## config.mk

```make
export PLATFORM = asap7
export DESIGN_NAME = cpu_run_monitor
export DESIGN_NICKNAME = d
export VERILOG_FILES = /design/src/rtl/cpu_run_monitor.sv
export SDC_FILE = /design/constraint.sdc
export NUM_CORES = 1
export LEC_CHECK = 0
export ABC_AREA = 1
export BUFFER_PORTS_ARGS = -buffer_cell BUFx2_ASAP7_75t_R
export CORE_MARGIN = 1
export CORE_UTILIZATION = 40
export CORNER = TC
export CTS_CLUSTER_SIZE = 30
export DETAILED_ROUTE_END_ITERATION = 16
export SETUP_SLACK_MARGIN = 15.0
export SLEW_MARGIN = 20
export SYNTH_ARGS = -nofsm -noshare
export SYNTH_HDL_FRONTEND = slang
export SYNTH_SLANG_ARGS = --single-unit
export TNS_END_PERCENT = 20
```

## constraint.sdc

```tcl
# times in ps, capacitances in fF
create_clock -name CLK -period 540 [get_ports CLK]
set_input_delay 54 -clock CLK [delete_from_list [all_inputs] [get_ports CLK]]
set_output_delay 54 -clock CLK [all_outputs]
set_load 1 [all_outputs]
```

## src/rtl/cpu_run_monitor.sv

```systemverilog
// Run-control and signature monitor for the single-cycle MIPS core: tracks run
// cycles, register writes, halt/timeout completion. Define CPU_RUN_MONITOR_MEMSIG_EN
// to also fold data-memory writes into the signature.
module cpu_run_monitor #(
  parameter int unsigned          DATA_W      = 32,
  parameter int unsigned          RA_W        = 5,
  parameter int unsigned          CNT_W       = 32,
  parameter int unsigned          HALT_REPEAT = 4,
  parameter int unsigned          MAX_CYCLES  = 1000,
  parameter logic [DATA_W-1:0]    SIG_SEED    = '0
) (
  input  logic              CLK,
  input  logic              reset,
  input  logic              enable,
  input  logic [DATA_W-1:0] pc,
  input  logic              RegWrite,
  input  logic [RA_W-1:0]   wa,
  input  logic [DATA_W-1:0] WD3,
  input  logic              MemWrite,
  input  logic [DATA_W-1:0] ALUresult,
  input  logic [DATA_W-1:0] WriteDataMem,
  input  logic [DATA_W-1:0] expect_sig,
  output logic [1:0]        state,
  output logic [CNT_W-1:0]  cycles,
  output logic [CNT_W-1:0]  writes,
  output logic [DATA_W-1:0] sig,
  output logic              done,
  output logic              pass
);

  localparam logic [1:0] S_IDLE    = 2'b00;
  localparam logic [1:0] S_RUN     = 2'b01;
  localparam logic [1:0] S_HALT    = 2'b10;
  localparam logic [1:0] S_TIMEOUT = 2'b11;

  localparam int unsigned ST_W = (HALT_REPEAT < 1) ? 1 : $clog2(HALT_REPEAT + 1);

  logic [1:0]        state_q,    state_d;
  logic [CNT_W-1:0]  cycles_q,   cycles_d;
  logic [CNT_W-1:0]  writes_q,   writes_d;
  logic [DATA_W-1:0] sig_q,      sig_d;
  logic [DATA_W-1:0] pc_q,       pc_d;
  logic              pc_valid_q, pc_valid_d;
  logic [ST_W-1:0]   stable_q,   stable_d;

  logic match, halt, tmo;

  function automatic logic [DATA_W-1:0] rotl1(input logic [DATA_W-1:0] s);
    return {s[DATA_W-2:0], s[DATA_W-1]};
  endfunction

`ifndef CPU_RUN_MONITOR_MEMSIG_EN
  logic unused_mem;
  assign unused_mem = ^{MemWrite, ALUresult, WriteDataMem};
`endif

  assign match = pc_valid_q && (pc == pc_q);
  assign halt  = match && (stable_q == ST_W'(HALT_REPEAT - 1));
  assign tmo   = (cycles_q == CNT_W'(MAX_CYCLES - 1));

  always_comb begin
    state_d    = state_q;
    cycles_d   = cycles_q;
    writes_d   = writes_q;
    sig_d      = sig_q;
    pc_d       = pc_q;
    pc_valid_d = pc_valid_q;
    stable_d   = stable_q;
    case (state_q)
      S_IDLE: if (enable) state_d = S_RUN;
      S_RUN: begin
        cycles_d   = (cycles_q == '1) ? cycles_q : cycles_q + 1'b1;
        pc_d       = pc;
        pc_valid_d = 1'b1;
        stable_d   = match ? stable_q + 1'b1 : '0;
        if (RegWrite && (wa != '0)) begin
          writes_d = (writes_q == '1) ? writes_q : writes_q + 1'b1;
          sig_d    = rotl1(sig_q) ^ WD3 ^ DATA_W'(wa);
        end
`ifdef CPU_RUN_MONITOR_MEMSIG_EN
        // memory term folds on top of any same-edge register term
        if (MemWrite) sig_d = rotl1(sig_d) ^ WriteDataMem ^ ALUresult;
`endif
        if (halt)     state_d = S_HALT;
        else if (tmo) state_d = S_TIMEOUT;
      end
      default: ;
    endcase
  end

  always_ff @(posedge CLK or posedge reset) begin
    if (reset) begin
      state_q    <= S_IDLE;
      cycles_q   <= '0;
      writes_q   <= '0;
      sig_q      <= SIG_SEED;
      pc_q       <= '0;
      pc_valid_q <= 1'b0;
      stable_q   <= '0;
    end else begin
      state_q    <= state_d;
      cycles_q   <= cycles_d;
      writes_q   <= writes_d;
      sig_q      <= sig_d;
      pc_q       <= pc_d;
      pc_valid_q <= pc_valid_d;
      stable_q   <= stable_d;
    end
  end

  assign state  = state_q;
  assign cycles = cycles_q;
  assign writes = writes_q;
  assign sig    = sig_q;
  assign done   = (state_q == S_HALT) || (state_q == S_TIMEOUT);
  assign pass   = (state_q == S_HALT) && (sig_q == expect_sig);

endmodule

```

==> flow_metrics.py, run 1 <==
metrics = {
    "status": {
        "result_of_the_run": "finished clean",
    },
    "synthesis": {
        "asyncSetResetFlopFracSynth_pct": 100,
        "synthCells": 1073,
        "yosysTopAreaCellShare_pct": 35.8,
        "ys.flop_type": "DFFASRHQNx1",
        "post_synth_instance_area_um2": 142,
        "synthesis.yosys.warnings": 1,
        "post_synth_main_area_contributors": "DFFASRHQNx1, NOR2x1, NAND2x1",
        "syn-mean-instance-area_um2": 0.132,
        "yosys_register_bits": 134,
        "synth.largest_area_cell": "DFFASRHQNx1",
        "synth.yosys.seq_area_share_pct": 35.8,
        "netlist-cell-type-count": 40,
    },
    "floorplan": {
        "start_util_pct": 40.5,
        "die_area_um2": 434,
        "die_h_um": 20.8,
        "rows": 69,
        "chipWidth_um": 20.8,
        "boundaryPins": 270,
        "core_region_area_um2": 350,
    },
    "job": {
        "timing.max_cap.violations": 0,
    },
    "cts": {
        "ctsLongestPathBuffers": 2,
        "cts_sinks": 134,
        "clock_buffers_created_by_tritoncts": 17,
        "worst_skew_pair_later_pin_latency_ps": 86,
        "cts.root.buffer_cell": "BUFx4",
        "cts_htree_levels": 4,
        "cts_tree": "done",
        "clk_pin_slew_worst_paths_ps": 16,
    },
    "routing": {
        "drt_iter0_markers": 171,
        "antenna_left": 0,
        "drc": 0,
        "drtPass1Iterations": 3,
        "routed-via-count": 10200,
        "totalWireLength_um": 3260,
        "routed_wire_length_per_instance_um": 2.04,
        "viasPerCell": 6.40,
    },
    "global_route": {
        "grt_use_m3_pct": 18.4,
        "grt_use_m2_pct": 20.5,
        "groute.usage.overall_pct": 9.20,
        "gr-total-overflow": 0,
        "groute.layer.m4.usage_pct": 3.06,
        "grt-busiest-layer": "M2",
        "grt_pass1_vias": 9624,
        "first_pass_grt_wire_length_um": 5010,
        "largest_net_degree_at_the_start_of_global_routing": 91,
    },
    "timing": {
        "setup-violations-final": 0,
        "tightestPinTransition_ps": 156,
        "setup_ws_ps": 124,
        "setup_repair_after_global_routing_missed_its_margin": "false",
        "max_clock_freq_ghz": 2.41,
        "timing.clock.skew_ps": 5.28,
        "fin_crit_sh_pct": 77.0,
        "final.hold.worst_slack_ps": 9.18,
        "timing.final.hold_violations": 0,
        "finalSetupTns_ps": 0,
        "finalMaxSlewViolations": 0,
        "min_period_ps": 416,
        "slew_headroom_pct": 51.3,
    },
    "worst_setup_path": {
        "critical_path_s_top_delay_family": "simple AND/OR/NAND/NOR gates",
        "cp_max_delay_cell": "DFFASRHQNx1",
        "critPathBufInv": 3,
        "cp.arrival_ps": 482,
        "largest_incremental_delay_on_the_critical_path_ps": 78,
        "timing.critical_path.mode_cell": "NAND2x1",
        "crit_path_from": "state[1]$_DFFE_PP0P_",
        "worst_setup_path_start_kind": "flip-flop",
        "rr_startpoint": "state[1]$_DFFE_PP0P_",
        "worstSetupPathType": "reg -> reg",
        "worst_ep_required_time_ps": 606,
        "endpoint_kind": "flip-flop",
        "setup.reg_to_reg.worst_slack_ps": 124,
        "timing.critical_path.cells": "INVx2, NOR2x1, NAND2x1, AO21x2, INVx1, NAND2x1, INVx1, NAND2x1, NOR2x1, XOR2x2",
        "worst-path-max-fanout": 22,
    },
    "power": {
        "comb_power_share_pct": 12.7,
        "leakagePower_nw": 138,
        "worst_ir_drop_vdd_mv": 2.32,
        "seq_power_share_pct": 31.7,
        "switching_power_w": 0.000165,
        "p_clk_share_pct": 55.6,
        "intPower_w": 0.000368,
        "power_density_nw_per_um2": 3080,
        "net_switching_fraction_of_the_power_pct": 30.9,
        "fin_total_pwr_w": 0.000533,
    },
    "cells_and_area": {
        "area_delta_synth_final_pct": 21.9,
        "layout.cell_area.non_filler_um2": 173,
        "drive_gt1_share_pct": 32.4,
        "diodes_inserted": 0,
        "layout.filler_cells": 1970,
        "nets": 1614,
    },
    "hold_path": {
        "min_from": "pc[3]",
        "hp-class": "in -> reg",
    },
    "placed_design": {
        "detailed_place.area_um2": 165,
        "post-place-ws_ps": 128,
        "final_hpwl_dp_um": 2600,
        "portBuffers": 204,
        "routabilityCongestion": 0.576,
    },
}
[cell families after synthesis]
family,share of synthesized area (%)
other,0.0309
XOR/XNOR,11.0
AND/OR/NAND/NOR,32.2
AO/OA/AOI/OAI,14.2
flip-flops,35.8
buffers and inverters,6.73
[repair_timing]
action                    4_1_cts  5_1_grt
gates resized for setup         0        0
setup buffers                   0        0
hold endpoints to repair       32       26
hold buffers                   32        3
[power by group through the flow]
| stage | Clock [W] | Sequential [W] | Combinational, W |
|---|---|---|---|
| final | 0.000296 | 0.000169 | 0.0000679 |
| after global routing | 0.000311 | 0.000168 | 0.0000718 |
| after CTS | 0.000302 | 0.000169 | 0.0000661 |
| after detailed placement | 0 | 0.000173 | 0.0000619 |
| after global placement | 0 | 0.000173 | 0.0000618 |
| after floorplan | 0 | 0.000173 | 0.0000386 |
[worst paths after layout]
| check | to | cells past startpoint |
|---|---|---|
| max | writes[18]$_DFFE_PP0P_ | 10 |
| min in group asynchronous | cycles[7]$_DFFE_PP0P_ | 4 |
| min reg2reg | cycles[8]$_DFFE_PP0P_ | 1 |
| max reg2reg | writes[18]$_DFFE_PP0P_ | 10 |
| max in group asynchronous | sig[2]$_DFFE_PP0P_ | 6 |
| min | pc_q[3]$_DFFE_PP0P_ | 3 |
[metrics by stage]
stage                     cells  utilization (%)
after floorplan            1206                -
after global placement     1526             47.0
after detailed placement   1526             47.0
after CTS                  1590             49.1
after global routing       1595             49.4
final                      1595             49.4
[cell usage in the layout (no fill, tap or decap), types with 30 or more instances in the layout]
master	count
AND2x2	56
AND3x1	30
AO21x1	70
BUFx2	241
DFFASRHQNx1	134
INVx1	146
NAND2x1	114
NOR2x1	189
OAI21x1	45
TIEHIx1	134
XNOR2x2	39
XOR2x2	58
[worst register-to-register path: stages, from the launching register on]
cell and delay, ps:
DFFASRHQNx1 78, INVx2 28, NOR2x1 30, NAND2x1 18
AO21x2 56, INVx1 60, NAND2x1 38, INVx1 15
NAND2x1 14, NOR2x1 18, XOR2x2 42
[synth_stat cells (6+ instances only)]
| cell type | instances |
|---|---|
| AOI21x1 | 26 |
| INVx2 | 9 |
| OAI21x1 | 45 |
| AO21x1 | 71 |
| INVx1 | 147 |
| BUFx2 | 22 |
| NAND2x2 | 10 |
| NAND3x1 | 23 |
| NOR2x1 | 189 |
| AO22x1 | 10 |
| AND3x1 | 30 |
| NOR3x1 | 15 |
| OAI22x1 | 12 |
| AOI22x1 | 6 |
| DFFASRHQNx1 | 134 |
| AND4x1 | 18 |
| XOR2x2 | 58 |
| AND2x2 | 56 |
| NAND2x1 | 114 |
| XNOR2x2 | 39 |
[routing by layer]
metal | vias to the layer above | wire [um]
M7 | - | 0
M6 | 0 | 0
M5 | 0 | 155
M4 | 161 | 240
M3 | 464 | 1580
M2 | 5586 | 1280
M1 | 3997 | -
[cell type report]
class	count	area [um^2]	share of cell area (%)
multi-input cells	753	81.4	47.1
flip-flops and latches	134	50.8	29.4
repair buffers	247	18.6	10.8
inverters	157	7.07	4.09
tie cells	134	5.86	3.39
clock buffers	23	4.27	2.47
well taps	138	4.02	2.33
clock inverters	9	0.802	0.464
[flip-flops by register name, indices dropped and copies added (netlist names)]
| name | cells |
|---|---|
| sig | 32 |
| state | 2 |
| stable_q | 3 |
| pc_valid_q | 1 |
| writes | 32 |
| pc_q | 32 |
| cycles | 32 |
(Power assumes the default switching activity.)
==> inputs of run 2 (changes only) <==
--- a/config.mk
+++ b/config.mk
@@ -5,13 +5,14 @@
 export SDC_FILE = /design/constraint.sdc
 export NUM_CORES = 1
 export LEC_CHECK = 0
-export ABC_AREA = 1
+export ABC_AREA = 0
 export BUFFER_PORTS_ARGS = -buffer_cell BUFx2_ASAP7_75t_R
 export CORE_MARGIN = 1
 export CORE_UTILIZATION = 40
 export CORNER = TC
 export CTS_CLUSTER_SIZE = 30
 export DETAILED_ROUTE_END_ITERATION = 16
+export PLACE_DENSITY = 0.68
 export SETUP_SLACK_MARGIN = 15.0
 export SLEW_MARGIN = 20
 export SYNTH_ARGS = -nofsm -noshare
==> constraint.sdc (replaced) <==
# times in ps, capacitances in fF
create_clock -name CLK -period 350 [get_ports CLK]
set_input_delay 35 -clock CLK [delete_from_list [all_inputs] [get_ports CLK]]
set_output_delay 35 -clock CLK [all_outputs]
set_load 1 [all_outputs]
==> run 2 against run 1 <==
The run now ends with negative setup slack unresolved. Synthesized cell count down 32%. Worst setup slack lost 150 ps. Sequential share of layout area up 4.8 points. Combinational power rose to 6.6 times the previous value. Largest power group is now registers.
==> flow_metrics.py, run 2 <==
metrics = {
    "floorplan": {
        "start_util_pct": 40.4,
        "boundaryPins": 270,
        "die_area_um2": 345,
        "die_h_um": 18.6,
        "chipWidth_um": 18.6,
        "core_region_area_um2": 272,
        "rows": 61,
    },
    "global_route": {
        "gr-total-overflow": 0,
        "first_pass_grt_wire_length_um": 3970,
        "grt_pass1_vias": 8132,
        "largest_net_degree_at_the_start_of_global_routing": 65,
        "groute.usage.overall_pct": 8.96,
    },
    "routing": {
        "m2_wl_um": 972,
        "antenna_left": 0,
        "routed-via-count": 8555,
        "viasPerCell": 6.39,
        "drc": 0,
        "routed_wire_length_per_instance_um": 1.88,
        "totalWireLength_um": 2520,
        "amount_of_wire_on_m3_after_detailed_routing_um": 1180,
        "drt_iter0_markers": 154,
        "drtPass1Iterations": 4,
        "detailroute.wirelength.m4_um": 248,
    },
    "worst_setup_path": {
        "cp.arrival_ps": 336,
        "crit_path_from": "sig[3]$_DFFE_PP0P_",
        "rr_startpoint": "cycles[23]$_DFFE_PP0P_",
        "worstSetupPathType": "reg -> out",
        "worst_ep_required_time_ps": 315,
        "worst-path-max-fanout": 3,
        "endpoint_kind": "output pin",
        "worst_setup_path_start_kind": "flip-flop",
    },
    "cells_and_area": {
        "drive_gt1_share_pct": 46.6,
        "layout.core_utilization_pct": 54.6,
        "layout_commonest_cell": "BUFx2",
        "fin_cells": 1339,
        "area_delta_synth_final_pct": 35.2,
        "layout.filler_cells": 1468,
        "multi_input_area_um2": 52.8,
        "layout_common_cells": "BUFx2, DFFASRHQNx1, TIEHIx1, INVx1, XNOR2x2",
        "diodes_inserted": 0,
        "nets": 1375,
        "final-seq-area_um2": 50.8,
    },
    "synthesis": {
        "netlist_top_cells_count": "DFFASRHQNx1, INVx1, XNOR2x2, NAND2x1, OA21x2",
        "synth.largest_area_cell": "DFFASRHQNx1",
        "ys.flop_type": "DFFASRHQNx1",
        "yosysTopAreaCellShare_pct": 46.2,
        "asyncSetResetFlopFracSynth_pct": 100,
        "synthCells": 729,
        "netlist-cell-type-count": 36,
        "synth.yosys.seq_area_share_pct": 46.2,
        "syn-mean-instance-area_um2": 0.151,
        "synthesis.yosys.warnings": 1,
        "post_synth_instance_area_um2": 110,
        "post-synth-top-count-cell": "DFFASRHQNx1",
        "post_synth_main_area_contributors": "DFFASRHQNx1, XNOR2x2, NAND2x1",
        "yosys_register_bits": 134,
    },
    "timing": {
        "final.hold.worst_slack_ps": 6.56,
        "tightestPinTransition_ps": 168,
        "setup_repair_after_global_routing_missed_its_margin": "true",
        "setup_ws_ps": -20.8,
        "min_period_ps": 371,
        "finalMaxSlewViolations": 0,
        "setup-violations-final": 1,
        "fin_crit_sh_pct": 106,
        "timing.clock.skew_ps": 7.63,
        "timing.final.hold_violations": 0,
        "max_clock_freq_ghz": 2.70,
        "slew_headroom_pct": 47.5,
    },
    "placed_design": {
        "post-place-ws_ps": 21.8,
        "final_hpwl_dp_um": 1900,
        "dp.cells": 1204,
        "portBuffers": 204,
        "routabilityCongestion": 0.560,
    },
    "cts": {
        "cts_sinks": 134,
        "ctsLongestPathBuffers": 2,
        "worst_skew_pair_later_pin_latency_ps": 87,
        "clk_pin_slew_worst_paths_ps": 15,
        "cts_htree_levels": 4,
        "clock_buffers_created_by_tritoncts": 17,
        "cts.root.buffer_cell": "BUFx4",
        "cts_tree": "done",
    },
    "status": {
        "failing_checks": "negative setup slack",
        "result_of_the_run": "finished, violations left",
    },
    "power": {
        "worst_ir_drop_vdd_mv": 4.38,
        "leakagePower_nw": 114,
        "power_density_nw_per_um2": 9410,
        "fin_total_pwr_w": 0.00140,
    },
    "hold_path": {
        "min_from": "enable",
        "hp-class": "in -> reg",
    },
    "job": {
        "timing.max_cap.violations": 0,
    },
}
-- run 2: cell count changes in the layout (fill, tap and decap cells not counted), sizes merged, moves of 26 or more --
| cell | change |
|---|---|
| NAND2 | -64 |
| AO21 | -39 |
| AND3 | -26 |
| BUF | +94 |
| AND2 | -43 |
| OA21 | +45 |
| NOR2 | -152 |
| OAI21 | -36 |
| OR3 | +26 |
| XNOR2 | +55 |
| INV | -45 |
| XOR2 | -55 |
-- run 2: cells by family (layout without fill, tap and decap cells) --
| group | count (synthesis) | in the layout | synth area share (%) |
|---|---|---|---|
| simple gates | 235 | 235 | 20.4 |
| flops | 134 | 134 | 46.2 |
| compound gates | 132 | 132 | 13.4 |
| buf+inv | 130 | 485 | 5.76 |
| xor+xnor | 97 | 97 | 14.2 |
| other cells | 1 | 134 | 0.0398 |
-- run 2: path summary, 6_finish.rpt --
path                                          end  slack, ps  cells past startpoint
max                                          pass        -21                      7
max reg2reg                cycles[29]$_DFFE_PP0P_         21                      6
min in group asynchronous   writes[3]$_DFFE_PP0P_         10                      4
min reg2reg                pc_valid_q$_DFFE_PP0P_         59                      1
max in group asynchronous     sig[27]$_DFFE_PP0P_        228                      5
min                          state[0]$_DFFE_PP0P_          7                      5
-- run 2: metrics by stage --
step                      cell area [um^2]  setup TNS (ps)
final                                  149           -20.8
after global routing                   149           -31.8
after CTS                              148           -22.9
after detailed placement               136               0
after global placement                 136               0
after floorplan                        116               0
-- run 2: power breakdown --
part / internal, W / total (W) / leakage (nW) / switching [W]
registers: 0.000434 / 0.000505 / 22.7 / 0.0000714
clock network: 0.000249 / 0.000444 / 6.95 / 0.000196
logic: 0.000268 / 0.000449 / 84.0 / 0.000181
-- run 2: worst max-delay path, stage by stage, from the launching register on --
cell and delay (ps):
DFFASRHQNx1 64, INVx2 15, AO22x1 27, AO221x1 32
OR4x1 41, OR4x1 38, NOR2x1 14, BUFx3 18
-- run 2: layer usage --
| metal | vias to the layer above | share of wire (%) | global-route usage [%] |
|---|---|---|---|
| M6 | 0 | 0 | 0 |
| M4 | 121 | 9.8 | 2.99 |
| M7 | - | 0 | 0 |
| M2 | 4708 | 39 | 20.5 |
| M1 | 3245 | - | - |
| M5 | 0 | 4.8 | 3.16 |
| M3 | 481 | 47 | 17.5 |
-- run 2: cell type report --
class	instances	share of cell area (%)
sequential	134	34.2
tie	134	3.94
tap	122	2.39
clock buffer	21	2.71
timing repair buffer	343	17.4
inverter	111	3.32
multi-input combinational	464	35.5
clock inverter	10	0.579
-- run 2: what timing repair did --
action                                 in CTS  in global routing
endpoints found under the hold margin     114                  0
gates resized for setup                     2                  1
setup endpoints to repair                   1                  6
pin swaps                                   1                  7
hold buffers                               95                  0
setup buffers                               7                  2
==> inputs of run 3 (changes only) <==
--- a/config.mk
+++ b/config.mk
@@ -7,6 +7,7 @@
 export LEC_CHECK = 0
 export ABC_AREA = 0
 export BUFFER_PORTS_ARGS = -buffer_cell BUFx2_ASAP7_75t_R
+export CORE_ASPECT_RATIO = 2
 export CORE_MARGIN = 1
 export CORE_UTILIZATION = 40
 export CORNER = TC
==> run 3 against run 2 <==
The flow still finishes with violations (negative setup slack). Clock power is 36% higher. Global-route usage rose by 0.40 points. Total power is 12% higher. Largest power group is now clock. Cell area up 1.6%. Critical path type unchanged. Count of clock-buffer cells in the layout increased by 2. Wire length increased by 5.3%. Critical endpoint unchanged.
==> flow_metrics.py, run 3 (synthesized netlist as in run 2, its figures left out) <==
metrics = {
    "cells_and_area": {
        "layout_commonest_cell": "BUFx2",
        "layout.core_utilization_pct": 55.8,
        "drive_gt1_share_pct": 45.8,
        "nets": 1357,
        "area_delta_synth_final_pct": 37.4,
        "layout_common_cells": "BUFx2, DFFASRHQNx1, TIEHIx1, INVx1, XNOR2x2",
        "diodes_inserted": 0,
    },
    "timing": {
        "setup_ws_ps": -10.6,
        "setup-violations-final": 1,
        "slew_headroom_pct": 46.5,
        "timing.final.hold_violations": 0,
        "timing.clock.skew_ps": 6.97,
        "fin_crit_sh_pct": 103,
        "min_period_ps": 361,
        "tightestPinTransition_ps": 171,
        "finalMaxSlewViolations": 0,
        "setup_repair_after_global_routing_missed_its_margin": "true",
        "max_clock_freq_ghz": 2.77,
    },
    "power": {
        "leakagePower_nw": 116,
        "power_density_nw_per_um2": 10300,
        "worst_ir_drop_vdd_mv": 3.42,
    },
    "worst_setup_path": {
        "cp.arrival_ps": 326,
        "setup.reg_to_reg.worst_slack_ps": 23,
        "capturing_point_of_the_worst_reg2reg_path": "cycles[2]$_DFFE_PP0P_",
        "largest_incremental_delay_on_the_critical_path_ps": 62,
        "cp_max_delay_cell": "DFFASRHQNx1",
        "worst_setup_path_start_kind": "flip-flop",
        "endpoint_kind": "output pin",
        "timing.critical_path.mode_cell": "OR4x1",
        "worst-path-max-fanout": 2,
        "rr_startpoint": "cycles[28]$_DFFE_PP0P_",
        "timing.critical_path.cells": "XNOR2x2, OR4x1, OR5x1, OR4x1, NOR2x1, BUFx3",
        "worst-r2r-cell-count": 6,
        "worst_ep_required_time_ps": 315,
        "worstSetupPathType": "reg -> out",
    },
    "routing": {
        "totalWireLength_um": 2660,
        "antenna_left": 0,
        "viasPerCell": 6.10,
        "m2_wl_um": 949,
        "routed-via-count": 8369,
        "detailroute.wirelength.m4_um": 196,
        "drc": 0,
        "drtPass1Iterations": 4,
        "drt_iter0_markers": 183,
        "amount_of_wire_on_m3_after_detailed_routing_um": 1410,
        "routed_wire_length_per_instance_um": 1.94,
    },
    "job": {
        "timing.max_cap.violations": 0,
    },
    "global_route": {
        "grt_pass1_vias": 8042,
        "groute.usage.overall_pct": 9.36,
        "first_pass_grt_wire_length_um": 4100,
        "largest_net_degree_at_the_start_of_global_routing": 68,
        "gr-total-overflow": 0,
    },
    "cts": {
        "cts_sinks": 134,
        "cts_tree": "done",
        "worst_skew_pair_later_pin_latency_ps": 80,
        "cts_htree_levels": 4,
        "ctsLongestPathBuffers": 2,
        "clock_buffers_created_by_tritoncts": 17,
        "clk_pin_slew_worst_paths_ps": 12,
        "cts.root.buffer_cell": "BUFx8",
    },
    "hold_path": {
        "holdPathEnd": "pc_q[25]$_DFFE_PP0P_",
        "holdPathStages": 3,
        "min_from": "pc[25]",
        "hp-class": "in -> reg",
    },
    "placed_design": {
        "final_hpwl_dp_um": 2030,
        "post-place-ws_ps": 18.2,
        "portBuffers": 204,
        "routabilityCongestion": 0.605,
    },
    "floorplan": {
        "start_util_pct": 40.6,
        "die_area_um2": 349,
        "boundaryPins": 270,
        "chipWidth_um": 13.7,
        "die_h_um": 25.4,
        "core_region_area_um2": 271,
        "rows": 86,
    },
    "status": {
        "result_of_the_run": "finished, violations left",
        "failing_checks": "negative setup slack",
    },
}
-- run 3: what timing repair did --
action                                  in CTS  in global routing
endpoints found under the hold margin      104                 14
pin swaps                                    1                 11
resized for setup                            3                  0
setup buffers                                7                  0
hold buffers                                70                 14
endpoints found under the setup margin       2                  5
-- run 3: worst max-delay path by stage --
stage	start	endpoint	slack (ps)	cells past startpoint
floorplan	cycles[21]$_DFFE_PP0P_	cycles[29]$_DFFE_PP0P_	22	6
global placement	cycles[7]$_DFFE_PP0P_	cycles[29]$_DFFE_PP0P_	20	6
detailed placement	cycles[7]$_DFFE_PP0P_	cycles[29]$_DFFE_PP0P_	18	6
CTS	sig[0]$_DFFE_PP0P_	pass	-15	6
global route	sig[18]$_DFFE_PP0P_	pass	-21	6
finish	sig[0]$_DFFE_PP0P_	pass	-11	6
-- run 3: power breakdown --
part | total, W | switching (W) | internal [W]
Combinational | 0.000451 | 0.000186 | 0.000265
Sequential | 0.000507 | 0.0000717 | 0.000435
Clock | 0.000606 | 0.000216 | 0.000389
-- run 3: routing by layer --
metal	global-route usage [%]	vias to the layer above	share of wire, %
M1	-	3211	-
M2	18.4	4650	36
M3	20.4	414	53
M4	3.25	94	7.4
M5	3.59	0	4.0
M6	0	0	0
M7	0	-	0
-- run 3: area by class of cell --
type,count,area [um^2]
clock buffer,23,6.31
clock inverter,9,0.787
fill,1366,120
inverter,111,4.93
multi-input combinational,464,52.8
sequential,134,50.8
tap,172,5.02
tie,134,5.86
timing repair buffer,325,24.5
-- run 3: worst max-delay path: cells and delay by family, from the launching register on --
kind,cells,cell delay (ps)
XOR/XNOR,1,40
buffers and inverters,1,19
flip-flops,1,62
AND/OR/NAND/NOR,4,125
-- run 3: through the flow --
stage               total power (W)  instance area [um^2]  setup TNS, ps  instances  hold slack, ps
floorplan                  0.000788                   116              0        862            42.3
global placement           0.000934                   137              0       1249            58.2
detailed placement         0.000938                   137              0       1249            58.1
CTS                         0.00157                   150          -14.8       1358           0.346
global route                0.00161                   151          -21.1       1372           0.401
finish                      0.00156                   151          -10.6       1372            3.30
